### config.mk
export PLATFORM = ihp-sg13g2
export DESIGN_NAME = fifo_rr_arbiter
export DESIGN_NICKNAME = d
export VERILOG_FILES = /design/src/rtl/fifo_rr_arbiter.sv
export SDC_FILE = /design/constraint.sdc
export NUM_CORES = 1
export LEC_CHECK = 0
export BUFFER_PORTS_ARGS = -buffer_cell sg13g2_buf_2
export CAP_MARGIN = 40
export CORE_ASPECT_RATIO = 0.9
export CORE_MARGIN = 24
export CORE_UTILIZATION = 30
export CTS_CLUSTER_SIZE = 5
export DETAILED_ROUTE_END_ITERATION = 16
export SYNTH_ARGS = -nofsm -noshare
export SYNTH_HDL_FRONTEND = slang
export SYNTH_SLANG_ARGS = --single-unit
### constraint.sdc
create_clock -name clk -period 1.55 [get_ports clk]
set_clock_uncertainty 0.2 [all_clocks]
set_input_delay 0.0775 -clock clk [delete_from_list [all_inputs] [get_ports clk]]
set_output_delay 0.0775 -clock clk [all_outputs]
set_load 0.03 [all_outputs]
### src/rtl/fifo_rr_arbiter.sv
// rtl/fifo_rr_arbiter.sv - round-robin burst scheduler sharing one downstream FIFO among N_PORTS upstream FIFOs
// Optional statistics (xfer_cnt, stall_cnt) are built only when ARB_STATS_EN is defined.
module fifo_rr_arbiter #(
  parameter int N_PORTS   = 4,
  parameter int BITS      = 32,
  parameter int MAX_BURST = 8
) (
  input  logic                    clk,
  input  logic                    rst,
  input  logic [N_PORTS-1:0]      pndng,
  input  logic [N_PORTS*BITS-1:0] din,
  output logic [N_PORTS-1:0]      pop,
  input  logic                    full,
  output logic                    push,
  output logic [BITS-1:0]         dout,
  output logic [N_PORTS-1:0]      grant,
  output logic                    busy
`ifdef ARB_STATS_EN
  ,
  output logic [N_PORTS*16-1:0]   xfer_cnt,
  output logic [15:0]             stall_cnt
`endif
);
  localparam int PW  = $clog2(N_PORTS);
  localparam int PW1 = PW + 1;
  localparam int CW  = $clog2(MAX_BURST) + 1;

  typedef enum logic {IDLE, BURST} state_t;

  state_t             state, state_n;
  logic [N_PORTS-1:0] grant_n;
  logic [PW-1:0]      owner, owner_n;
  logic [PW-1:0]      rr_ptr, rr_ptr_n;
  logic [PW-1:0]      sel_idx, cand;
  logic [PW:0]        sum;
  logic               sel_found;
  logic [CW-1:0]      burst_cnt, burst_cnt_n;
  logic [BITS-1:0]    din_w [N_PORTS];
  logic               xfer, last_word, release_g;

  for (genvar i = 0; i < N_PORTS; i++) begin : g_din
    assign din_w[i] = din[i*BITS +: BITS];
  end

  // First pending port at or after rr_ptr, wrapping modulo N_PORTS.
  always_comb begin
    sel_found = 1'b0;
    sel_idx   = '0;
    sum       = '0;
    cand      = '0;
    for (int k = 0; k < N_PORTS; k++) begin
      sum = {1'b0, rr_ptr} + PW1'(k);
      if (sum >= PW1'(N_PORTS)) sum = sum - PW1'(N_PORTS);
      cand = sum[PW-1:0];
      if (!sel_found && pndng[cand]) begin
        sel_found = 1'b1;
        sel_idx   = cand;
      end
    end
  end

  assign xfer      = (state == BURST) && pndng[owner] && !full && !rst;
  assign last_word = (burst_cnt == CW'(MAX_BURST - 1));
  assign release_g = (state == BURST) && ((xfer && last_word) || !pndng[owner]);
  assign pop       = xfer ? grant : '0;
  assign push      = xfer;
  assign dout      = (state == BURST) ? din_w[owner] : '0;
  assign busy      = (state == BURST);

  always_comb begin
    state_n     = state;
    grant_n     = grant;
    owner_n     = owner;
    rr_ptr_n    = rr_ptr;
    burst_cnt_n = burst_cnt;
    case (state)
      IDLE: begin
        if (sel_found) begin
          state_n          = BURST;
          grant_n          = '0;
          grant_n[sel_idx] = 1'b1;
          owner_n          = sel_idx;
          burst_cnt_n      = '0;
        end
      end
      BURST: begin
        if (release_g) begin
          state_n     = IDLE;
          grant_n     = '0;
          rr_ptr_n    = (owner == PW'(N_PORTS - 1)) ? '0 : owner + PW'(1);
          burst_cnt_n = '0;
        end else if (xfer) begin
          burst_cnt_n = burst_cnt + CW'(1);
        end
      end
      default: state_n = IDLE;
    endcase
  end

  always_ff @(posedge clk) begin
    if (rst) begin
      state     <= IDLE;
      grant     <= '0;
      owner     <= '0;
      rr_ptr    <= '0;
      burst_cnt <= '0;
    end else begin
      state     <= state_n;
      grant     <= grant_n;
      owner     <= owner_n;
      rr_ptr    <= rr_ptr_n;
      burst_cnt <= burst_cnt_n;
    end
  end

`ifdef ARB_STATS_EN
  logic stall;
  assign stall = (state == BURST) && pndng[owner] && full;

  for (genvar i = 0; i < N_PORTS; i++) begin : g_xcnt
    logic [15:0] cnt;
    always_ff @(posedge clk) begin
      if (rst) cnt <= '0;
      else if (pop[i] && cnt != 16'hFFFF) cnt <= cnt + 16'd1;
    end
    assign xfer_cnt[i*16 +: 16] = cnt;
  end

  always_ff @(posedge clk) begin
    if (rst) stall_cnt <= '0;
    else if (stall && stall_cnt != 16'hFFFF) stall_cnt <= stall_cnt + 16'd1;
  end
`endif

endmodule

After elaboration in Yosys (flattened, before gate mapping):

Index checks and enable logic that the tools add are counted.

* word-level logic and storage cells: 93
* bits in registers: 13
* output and inout port bits: 42

* $add $sub $neg: 9
* mux-type cells: 40
* magnitude comparators: 12
* equality and inequality tests: 5
* reductions and logical operators: 20
* bitwise logic cells: 2

Operators with widths (number)
* 2-to-1 mux 32 bit: 3
* binary-select mux 32 bit (select 2 bit): 1
* 2-to-1 mux 4 bit: 6
* < comparator 2 x 3 -> 1 bit (second input constant): 6
* 2-to-1 mux 2 bit: 9
* case mux 4 bit (2 select lines): 2
* greater-or-equal comparator 3 bit (second input constant): 4
* 2-to-1 mux 1 bit: 12
* binary-select mux 1 bit (select 2 bit): 5
* logical AND 1 bit: 9
* AND reduction 2 bit: 4
* subtractor 2 x 1 -> 2 bit (second input constant): 4
* adder 2 x 2 -> 3 bit (second input constant): 2
* zero test 1 bit: 6
* adder 4 x 1 -> 4 bit (second input constant): 1
* equality test 4 x 3 -> 1 bit (second input constant): 1
* adder 2 x 1 -> 3 bit (second input constant): 1
* greater-or-equal comparator 2 x 3 -> 1 bit (second input constant): 1
* != test 3 x 1 -> 1 bit (second input constant): 1
* inverter 2 -> 3 bit: 1
* adder 2 x 1 -> 2 bit (second input constant): 1
* demux 1 bit (select 2 bit): 1
* equality test 2 bit (second input constant): 1
* greater-or-equal comparator 2 x 1 -> 1 bit (second input constant): 1
* 5 further kinds: 5

Depth between registers and ports, before layout:

Gate-level depths: netlist (run 1).

* depth after elaboration: 20
* mapped depth: 7

Worst setup path before layout (run 1):

Ideal clock, no wire load.

* kind: register to output
* start point: reg owner[0]
* end point: out pop[0]
* data arrival time: 1.054 ns
* data required time: 1.272 ns
* buffers on the path: 2
* path slack: 0.218 ns
* stages on the path, launching flop included: 7
* cells stage by stage: dfrbpq_1 -> buf_16 -> mux4_1 -> nand3_1 -> buf_4 -> nor2_2 -> and2_1

* longest elaborated chain between the ends: 6

RTL lines
* from (decl): line 32 `logic [PW-1:0] owner, owner_n;`
* from (signal assigned): line 110 `owner <= owner_n;`
* binary-select mux 1 bit (select 2 bit): line 62 `assign xfer = (state == BURST) && pndng[owner] && !full && !rst;`
* 2-to-1 mux 1 bit (not written as such): line 62
* logical AND 1 bit (3 in series): line 62
* via push: line 14 `output logic push,`
* 2-to-1 mux 4 bit: line 65 `assign pop = xfer ? grant : '0;`
* to (decl): line 12 `output logic [N_PORTS-1:0] pop,`

The timed path passes the listed nets, and every way through them passes these cells. The select of a mux whose other input is x is not followed.

Worst setup path in the final report (run 1):

* start point: reg owner[0]
* end point: out dout[14]

* longest elaborated chain between the ends: 5

RTL lines
* inverter 2 -> 3 bit (not written as such): line 67 `assign dout = (state == BURST) ? din_w[owner] : '0;`
* binary-select mux 32 bit (select 2 bit): line 67
* 2-to-1 mux 32 bit (not written as such) (2 in series): line 67
* 2-to-1 mux 32 bit: line 67
* to (decl): line 15 `output logic [BITS-1:0] dout,`

No other way between the ends. The select of a mux whose other input is x is not followed.

==> flow_summary_export.csv, run 1 <==
group,metric,value,unit
synthesis,yosys-top-cells-area,"mux4_1 42%, dfrbpq_1 21%, and2_1 12%, o21ai_1 3.9%, nand2_1 2.2%",
synthesis,synth_area_per_cell,18.2,sq um
status,status,"finished clean",
clocking,cts-root-buf,"buf_4",
synthesis,ys.flop_type,"dfrbpq_1",
sta,fin_crit,1.48,ns
routing,wl_metal2,7450,um
pwr,ir_drop,0.00358,V
sta,drv_fanout,0,
routing,first_pass_iters,4,
sta,hold_viol_final,0,
sta,setup_viol,0,
cells_and_area,antenna_cells,0,
routing,drc_errors,0,
floorplanning,rows,24,
grt,grt_overflow,0,
clocking,htree_levels,1,
cells_and_area,fin_nets,505,
grt,antenna_found_initial,0,
sta,finalMaxSlewViolations,0,
clocking,cts_buffers,3,
placement,placed_area,4680,sq um
routing,drt_wl_total,12900,um
routing,dr_wl_metal4,128,um
synthesis,synth_top_area_cell,"mux4_1",
worst_setup_path,cp_max_fo,6,
grt,grt_pass1_vias,2196,
sta,worst_pin_slew,0.271,ns
worst_hold_path,hp-class,"in -> reg",
worst_setup_path,worstPathArrival,1.20,ns
floorplanning,die_width,153,um
synthesis,synth-seq-cells,13,
floorplanning,well_tap_count,0,
pwr,power_leakage,0.324,uW
placement,hpwl,11700,um
floorplanning,die_h,143,um
placement,port_buffers,176,
clocking,cts.clk_slew.worst_paths,0.05,ns
grt,grt_max_degree,9,
routing,routed-wl-metal3,5330,um
synthesis,yosysTopAreaCellShare,41.9,%
worst_setup_path,crit_path_end_kind,"primary output",
cells_and_area,drive_gt1_share,51.5,%
cells_and_area,design_area,4820,sq um
worst_setup_path,start_kind,"flop",
placement,gp_congestion,0.636,
routing,drt-initial-drc-count,83,
placement,dp_cells,359,
clocking,cts_num_sinks,13,
routing,vias,1985,
synthesis,yosysWarnings,1,
synthesis,synth_cell_types,27,
worst_setup_path,critPathKind,"reg -> out",
clocking,tritoncts,"done",
grt,gr-usage-all-layers,7.60,%
floorplanning,start_util,31.5,%
synthesis,synth_area,3000,sq um
routing,avgRoutedWirePerCell,35.0,um
cells_and_area,final_cells,369,
pwr,cellPowerDensity,262,nW/um^2
sta,fin_crit_sh,95.4,%
floorplanning,ioPinCount,177,
grt,grt_pass1_wl,17800,um
cells_and_area,multi_input_area,2170,sq um
clocking,clock_latency,0.17,ns
sta,setup_slack,0.0720,ns
clocking,clockBufferDepth,2,
pwr,power.total,1260,uW
sta,clock.fmax,677,MHz
placement,pre_cts_ws,0.0882,ns
synthesis,synthCells,165,
worst_setup_path,cp_data_required_time,1.27,ns
routing,via_per_inst,5.38,
floorplanning,die_area,21900,sq um
cells_and_area,fill_cells,581,
cells_and_area,synthToLayoutAreaGrowth,60.6,%
synthesis,synth_seq_area_share,21.2,%
routing,ant_nets,0,
run,maxCapViolations,0,
sta,max_slew_margin,89.2,%
floorplanning,coreArea,9540,sq um
sta,tns,0,ns
cells_and_area,regArea,637,sq um
sta,rsz0062_at_grt,"false",
-- cell usage after synthesis (4+ instances only) --
master / count
and2_1: 39
nor2b_1: 4
buf_2: 4
mux4_1: 33
inv_1: 8
nand2_1: 9
o21ai_1: 13
buf_1: 7
dfrbpq_1: 13
nor2_1: 6
a21oi_1: 4
-- critical path: stages (launching register included) --
cell and delay (ns):
dfrbpq_1 0.25, buf_2 0.14, buf_1 0.17, mux4_1 0.27
and2_1 0.08, buf_2 0.12
-- layer usage --
metal / GRT usage, % / share of wire, % / vias up
Metal1: - / - / 1054
Metal2: 19.8 / 58 / 923
Metal3: 11.4 / 41 / 8
Metal4: 0.363 / 0.99 / 0
Metal5: 0 / 0 / -
-- through the flow --
step                      utilization [%]  hold WS, ns
after floorplan                         -      -0.0666
after global placement               49.1       0.0534
after detailed placement             49.1       0.0653
after CTS                            50.0       0.0674
after global routing                 50.6       0.0944
final                                50.6       0.0768
-- where the power goes --
part           switching [uW]  internal [uW]
combinational             274            341
sequential               15.1            491
clock                    66.7           73.2
total                     356            906
-- logic make-up after synthesis --
family / count (synthesis) / share of synthesized area (%)
AOI/OAI and AO/OA: 19 / 5.98
xor gates and xnor gates: 1 / 0.483
buffers and inverters: 21 / 6.34
DFF: 13 / 21.2
muxes: 36 / 43.7
other: 1 / 0.242
and+or+nand+nor: 74 / 22.1
-- path summary, 6_finish.rpt --
path / from / to / slack, ns / depth (start not counted)
worst max-delay path: owner[0] / dout[14] / 0.07 / 5
worst min-delay path: pndng[3] / burst_cnt[3] / 0.08 / 5
worst min register to register: burst_cnt[3] / burst_cnt[3] / 0.10 / 1
worst max register to register: owner[0] / burst_cnt[1] / 0.15 / 7
-- what timing repair did --
action / in CTS / in global routing
resized for setup: 1 / 8
setup endpoints to repair: 17 / 36
hold buffers: 2 / 0
endpoints found under the hold margin: 5 / 0
setup buffers: 0 / 4
pin swaps: 0 / 2
-- state kept, by name, indices dropped and copies added (netlist names) --
name,count
busy,1
rr_ptr,2
burst_cnt,4
owner,2
grant,4
-- layout by cell type (no fill, tap or decap), drive strengths merged --
cell type / n
a21oi: 4
a221oi: 1
a22oi: 1
and2: 39
and3: 1
buf: 202
dfrbpq: 13
dlygate4sd3: 2
inv: 9
mux2: 3
mux4: 33
nand2: 9
nand2b: 3
nand3: 2
nand3b: 1
nor2: 7
nor2b: 4
nor3: 2
nor4: 2
o21ai: 13
or2: 3
or4: 1
tiehi: 13
xnor2: 1
-- final cells by class --
cell class	count	area share, %
Multi-Input combinational cell	130	45.0
Timing Repair Buffer	201	37.9
Sequential cell	13	13.2
Tie cell	13	1.96
Inverter	8	0.941
Clock buffer	3	0.903
Clock inverter	1	0.113
Note: power is estimated with default switching activity, not from simulation.
==> inputs of run 2 (changes only) <==
Settings changed: RECOVER_POWER set to 50.
==> run 2 against run 1 <==
Cell area is 0.23% lower. Hold slack hardly changed. Wire length hardly changed. Final cell count stayed put. Setup slack hardly changed. Highest routed layer unchanged. Non-clock buffer count stayed put. Critical endpoint unchanged. Clock power hardly changed. Die area stayed put. Critical path depth stayed put. Global-route usage stayed put.
==> flow_summary_export.csv, run 2 (synthesis gave the netlist of run 1 again) <==
group,metric,value,unit
status,status,"finished clean",
worst_setup_path,worstPathArrival,1.20,ns
cells_and_area,antenna_cells,0,
clocking,cts_num_sinks,13,
floorplanning,rows,24,
floorplanning,well_tap_count,0,
grt,gr-usage-all-layers,7.60,%
worst_setup_path,start_kind,"flop",
clocking,tritoncts,"done",
clocking,cts.clk_slew.worst_paths,0.05,ns
routing,vias,1982,
floorplanning,start_util,31.5,%
run,maxCapViolations,0,
sta,fin_crit,1.48,ns
placement,port_buffers,176,
grt,grt_pass1_wl,17800,um
clocking,htree_levels,1,
sta,finalMaxSlewViolations,0,
cells_and_area,fin_nets,505,
worst_setup_path,cp_data_required_time,1.27,ns
cells_and_area,fill_cells,582,
routing,ant_nets,0,
pwr,combPwrFrac,48.7,%
cells_and_area,final_common_cell,"buf_2",
sta,clock.fmax,677,MHz
floorplanning,coreArea,9540,sq um
pwr,power_frac_clock,11.2,%
worst_setup_path,cp_max_fo,6,
worst_setup_path,timing.rr.start,"owner[0]",
clocking,clockBufferDepth,2,
pwr,netSwitchingPower,356,uW
floorplanning,ioPinCount,177,
pwr,power.internal,903,uW
clocking,cts_buffers,3,
worst_hold_path,hp-class,"in -> reg",
routing,first_pass_iters,4,
sta,setup_viol,0,
sta,rsz0062_at_grt,"false",
worst_hold_path,hp-start,"pndng[3]",
clocking,cts-root-buf,"buf_4",
cells_and_area,multi_input_area,2170,sq um
cells_and_area,drive_gt1_share,49.9,%
sta,tns,0,ns
floorplanning,die_area,21900,sq um
sta,hold_viol_final,0,
cells_and_area,fin_util,50.5,%
pwr,seqPwrFrac,40.2,%
pwr,power_leakage,0.324,uW
floorplanning,die_width,153,um
sta,fin_crit_sh,95.3,%
sta,whs,0.0765,ns
cells_and_area,synthToLayoutAreaGrowth,60.2,%
floorplanning,die_h,143,um
pwr,ir_drop,0.00358,V
grt,grt_pass1_vias,2196,
cells_and_area,biggestRegsByFlops,"burst_cnt: 4 flops, grant: 4 flops",
placement,gp_congestion,0.636,
placement,hpwl,11700,um
clocking,clock_latency,0.17,ns
routing,drt-initial-drc-count,78,
pwr,cellPowerDensity,262,nW/um^2
sta,max_slew_margin,89.2,%
routing,avgRoutedWirePerCell,35.0,um
routing,drc_errors,0,
worst_setup_path,crit_path_end_kind,"primary output",
grt,antenna_found_initial,0,
cells_and_area,final_cell_mix,"176 x buf_2, 39 x and2_1, 33 x mux4_1",
grt,grt_max_degree,9,
sta,worst_pin_slew,0.271,ns
grt,grt_overflow,0,
routing,via_per_inst,5.37,
routing,drt_wl_total,12900,um
worst_setup_path,cp-startpoint,"owner[0]",
sta,drv_fanout,0,
cells_and_area,regArea,637,sq um
pwr,p_sw_share,28.2,%
worst_setup_path,critPathKind,"reg -> out",
-- run 2: final cells by class --
type                    instances  share of cell area (%)
flip-flops and latches         13                    13.2
tie cells                      13                    1.96
clock inverters                 1                   0.113
inverters                       8                   0.943
clock buffers                   3                   0.905
repair buffers                201                    37.8
multi-input cells             130                    45.1
-- run 2: critical path, stage by stage, from the launching register on --
cell and delay [ns]:
dfrbpq_1 0.25, buf_2 0.14, buf_1 0.17, mux4_1 0.26
and2_1 0.08, buf_2 0.12
-- run 2: path summary, 6_finish.rpt --
| kind | endpoint | slack, ns | cells past startpoint |
|---|---|---|---|
| max | dout[14] | 0.07 | 5 |
| max reg2reg | burst_cnt[1] | 0.15 | 7 |
| min | burst_cnt[3] | 0.08 | 5 |
| min reg2reg | grant[0] | 0.10 | 2 |
-- run 2: repair_timing --
action | in CTS | in global routing
hold buffers | 2 | 0
endpoints found under the setup margin | 17 | 36
hold endpoints to repair | 5 | 0
pin swaps | 0 | 2
setup buffers | 0 | 4
resized for setup | 1 | 8
-- run 2: layer usage --
| metal | vias up | wire (um) | share of wire (%) | track usage, % |
|---|---|---|---|---|
| Metal5 | - | 0 | 0 | 0 |
| Metal2 | 914 | 7370 | 57 | 19.8 |
| Metal3 | 14 | 5330 | 41 | 11.4 |
| Metal4 | 0 | 210 | 1.6 | 0.363 |
| Metal1 | 1054 | - | - | - |
-- run 2: power groups by stage --
| stage | sequential, uW | clock [uW] | combinational (uW) |
|---|---|---|---|
| 2_1_floorplan | 516 | 0 | 374 |
| 4_1_cts | 506 | 147 | 608 |
| 3_5_place_dp | 512 | 0 | 603 |
| 5_1_grt | 507 | 162 | 654 |
| 6_report | 506 | 141 | 613 |
| 3_3_place_gp | 512 | 0 | 595 |
-- run 2: stage by stage --
| stage | power, uW | std cells | cell area, sq um | setup slack [ns] |
|---|---|---|---|---|
| after CTS | 1260 | 365 | 4770 | -0.0181 |
| final | 1260 | 369 | 4810 | 0.0721 |
| after floorplan | 890 | 177 | 3090 | 0.218 |
| after global placement | 1110 | 359 | 4680 | 0.166 |
| after global routing | 1320 | 369 | 4810 | 0.00297 |
| after detailed placement | 1120 | 359 | 4680 | 0.0882 |
==> inputs of run 3 (changes only) <==
Settings changed: ABC_AREA set to 1, SLEW_MARGIN set to 20.
Clock period 1.55 ns to 1.4 ns, I/O delays scaled along.
==> run 3 against run 2 <==
Sequential share of layout area fell by 2.8 points. Largest cell class unchanged. Cell area rose by 28%. Setup slack got worse by 0.066 ns.
==> flow_summary_export.csv, run 3 <==
group,metric,value,unit
status,status,"finished clean",
synthesis,synth_cell_types,25,
grt,grt_overflow,0,
synthesis,synthCells,391,
run,maxCapViolations,0,
cells_and_area,synthToLayoutAreaGrowth,57.0,%
sta,fin_crit,1.39,ns
sta,whs,0.0395,ns
worst_setup_path,start_kind,"flop",
clocking,htree_levels,1,
pwr,ir_drop,0.00692,V
routing,drc_errors,0,
placement,port_buffers,176,
routing,drt_wl_total,15400,um
synthesis,yosysWarnings,1,
cells_and_area,biggestRegsByFlops,"burst_cnt: 4 flops, grant: 4 flops",
worst_setup_path,ff2ff_setup_slack,0.006,ns
clocking,clockBufferDepth,2,
cells_and_area,final_cell_mix,"181 x buf_2, 68 x a21oi_1, 64 x nand2b_1",
clocking,clock_latency,0.18,ns
routing,routed-wl-metal3,6770,um
routing,ant_nets,0,
grt,grt_max_degree,9,
worst_setup_path,endpoint,"grant[2]",
routing,wl_metal2,8250,um
worst_setup_path,cp_max_fo,8,
synthesis,synth_area_per_cell,10.0,sq um
sta,tns,0,ns
sta,drv_fanout,0,
pwr,cellPowerDensity,465,nW/um^2
sta,max_slew_margin,91.6,%
grt,antenna_found_initial,0,
pwr,power.total,2870,uW
floorplanning,rows,28,
routing,drt-initial-drc-count,174,
synthesis,yosysTopAreaCellShare,16.6,%
sta,worst_pin_slew,0.211,ns
worst_setup_path,cp-startpoint,"rr_ptr[0]",
placement,hpwl,13100,um
clocking,cts_buffers,3,
grt,grt_pass1_wl,21800,um
pwr,power_leakage,0.446,uW
clocking,cts-root-buf,"buf_4",
worst_hold_path,hp-class,"in -> reg",
floorplanning,well_tap_count,0,
worst_setup_path,reg2reg_depth,10,
grt,grt_pass1_vias,3192,
routing,dr_wl_metal4,347,um
clocking,cts.clk_slew.worst_paths,0.05,ns
sta,fin_crit_sh,99.5,%
routing,avgRoutedWirePerCell,24.9,um
placement,gp_congestion,0.628,
synthesis,synth_area,3930,sq um
synthesis,yosys-top-cells-area,"a21oi_1 17%, dfrbpq_1 16%, nand2b_1 15%, o21ai_1 9.9%, nand3_1 9.0%",
floorplanning,ioPinCount,177,
synthesis,synth_seq_area_share,16.2,%
cells_and_area,design_area,6170,sq um
routing,via_per_inst,5.13,
synthesis,ys.flop_type,"dfrbpq_1",
grt,gr-usage-all-layers,7.28,%
floorplanning,die_area,26400,sq um
synthesis,synth_top_area_cell,"a21oi_1",
routing,vias,3161,
cells_and_area,antenna_cells,0,
sta,finalMaxSlewViolations,0,
placement,placed_area,5650,sq um
clocking,tritoncts,"done",
floorplanning,die_h,157,um
cells_and_area,drive_gt1_share,41.7,%
cells_and_area,final_common_cell,"buf_2",
synthesis,synth-seq-cells,13,
worst_setup_path,critPathKind,"reg -> reg",
worst_setup_path,worstPathArrival,1.25,ns
worst_setup_path,reg2reg_to,"grant[2]",
clocking,cts_num_sinks,13,
cells_and_area,fin_nets,752,
floorplanning,coreArea,12800,sq um
worst_setup_path,timing.rr.start,"rr_ptr[0]",
floorplanning,die_width,169,um
floorplanning,start_util,30.8,%
routing,first_pass_iters,4,
sta,hold_viol_final,0,
synthesis,synth_common_cells,"72 x a21oi_1, 64 x nand2b_1, 49 x inv_1",
sta,rsz0062_at_grt,"true",
sta,setup_viol,0,
worst_setup_path,cp_data_required_time,1.26,ns
routing,routed.top_layer,"Metal4",
worst_setup_path,crit_path_end_kind,"flop",
sta,clock.fmax,718,MHz
synthesis,synth_most_common_cell,"a21oi_1",
run 3: what timing repair did:
item / CTS / global route
gates cloned: 0 / 0
endpoints found under the setup margin: 39 / 45
setup buffers: 2 / 16
gates resized for setup: 24 / 52
hold buffers: 2 / 0
hold endpoints to repair: 6 / 0
pin swaps: 0 / 18
run 3: power breakdown:
| part | total (uW) | switching, uW | internal, uW |
|---|---|---|---|
| Clock | 168 | 86.4 | 81.4 |
| Combinational | 2070 | 1200 | 861 |
| Sequential | 632 | 39.7 | 593 |
run 3: per-stage QoR:
step           util [%]  instances  setup slack (ns)
6_report           48.3        616           0.00641
5_1_grt            48.3        616            -0.103
4_1_cts            45.5        600           0.00526
3_5_place_dp       44.3        592           0.00429
3_3_place_gp       44.3        592            0.0613
2_1_floorplan         -        403           0.00897
run 3: critical path, cell delays in order (launching register included):
cell	delay (ns)
dfrbpq_2	0.21
buf_8	0.09
xnor2_1	0.16
nand2_2	0.11
inv_2	0.04
nor2_2	0.03
nand2_1	0.04
nand3_1	0.14
a21oi_2	0.12
nand2_1	0.07
a21oi_1	0.06
run 3: cell families (layout without fill, tap and decap cells):
logic type,count (synthesis),count (layout),synth area share [%]
AOI/OAI and AO/OA,119,119,28.0
xor gates and xnor gates,3,3,1.11
other,1,13,0.185
and+or+nand+nor,175,175,39.7
buffers and inverters,80,293,14.7
DFF,13,13,16.2
run 3: metal layers:
metal,vias to the layer above,global-route usage [%]
Metal1,1711,-
Metal2,1392,18.2
Metal3,58,11.6
Metal4,0,0.0693
Metal5,-,0
run 3: area by class of cell:
cell class,instances,area (sq um)
flip-flops and latches,13,642
multi-input cells,297,2780
clock buffers,3,43.5
inverters,54,323
clock inverters,1,5.44
repair buffers,235,2280
tie cells,13,94.3
fillers,830,6590
run 3: how the worst min path moves through the flow:
stage | startpoint | to | slack (ns) | cells after the start
global route | full | burst_cnt[0] | 0.08 | 6
CTS | full | burst_cnt[0] | 0.04 | 6
finish | full | burst_cnt[0] | 0.04 | 6
floorplan | rst | grant[0] | -0.08 | 1
global placement | rst | grant[3] | 0.07 | 2
detailed placement | rst | grant[0] | 0.07 | 2
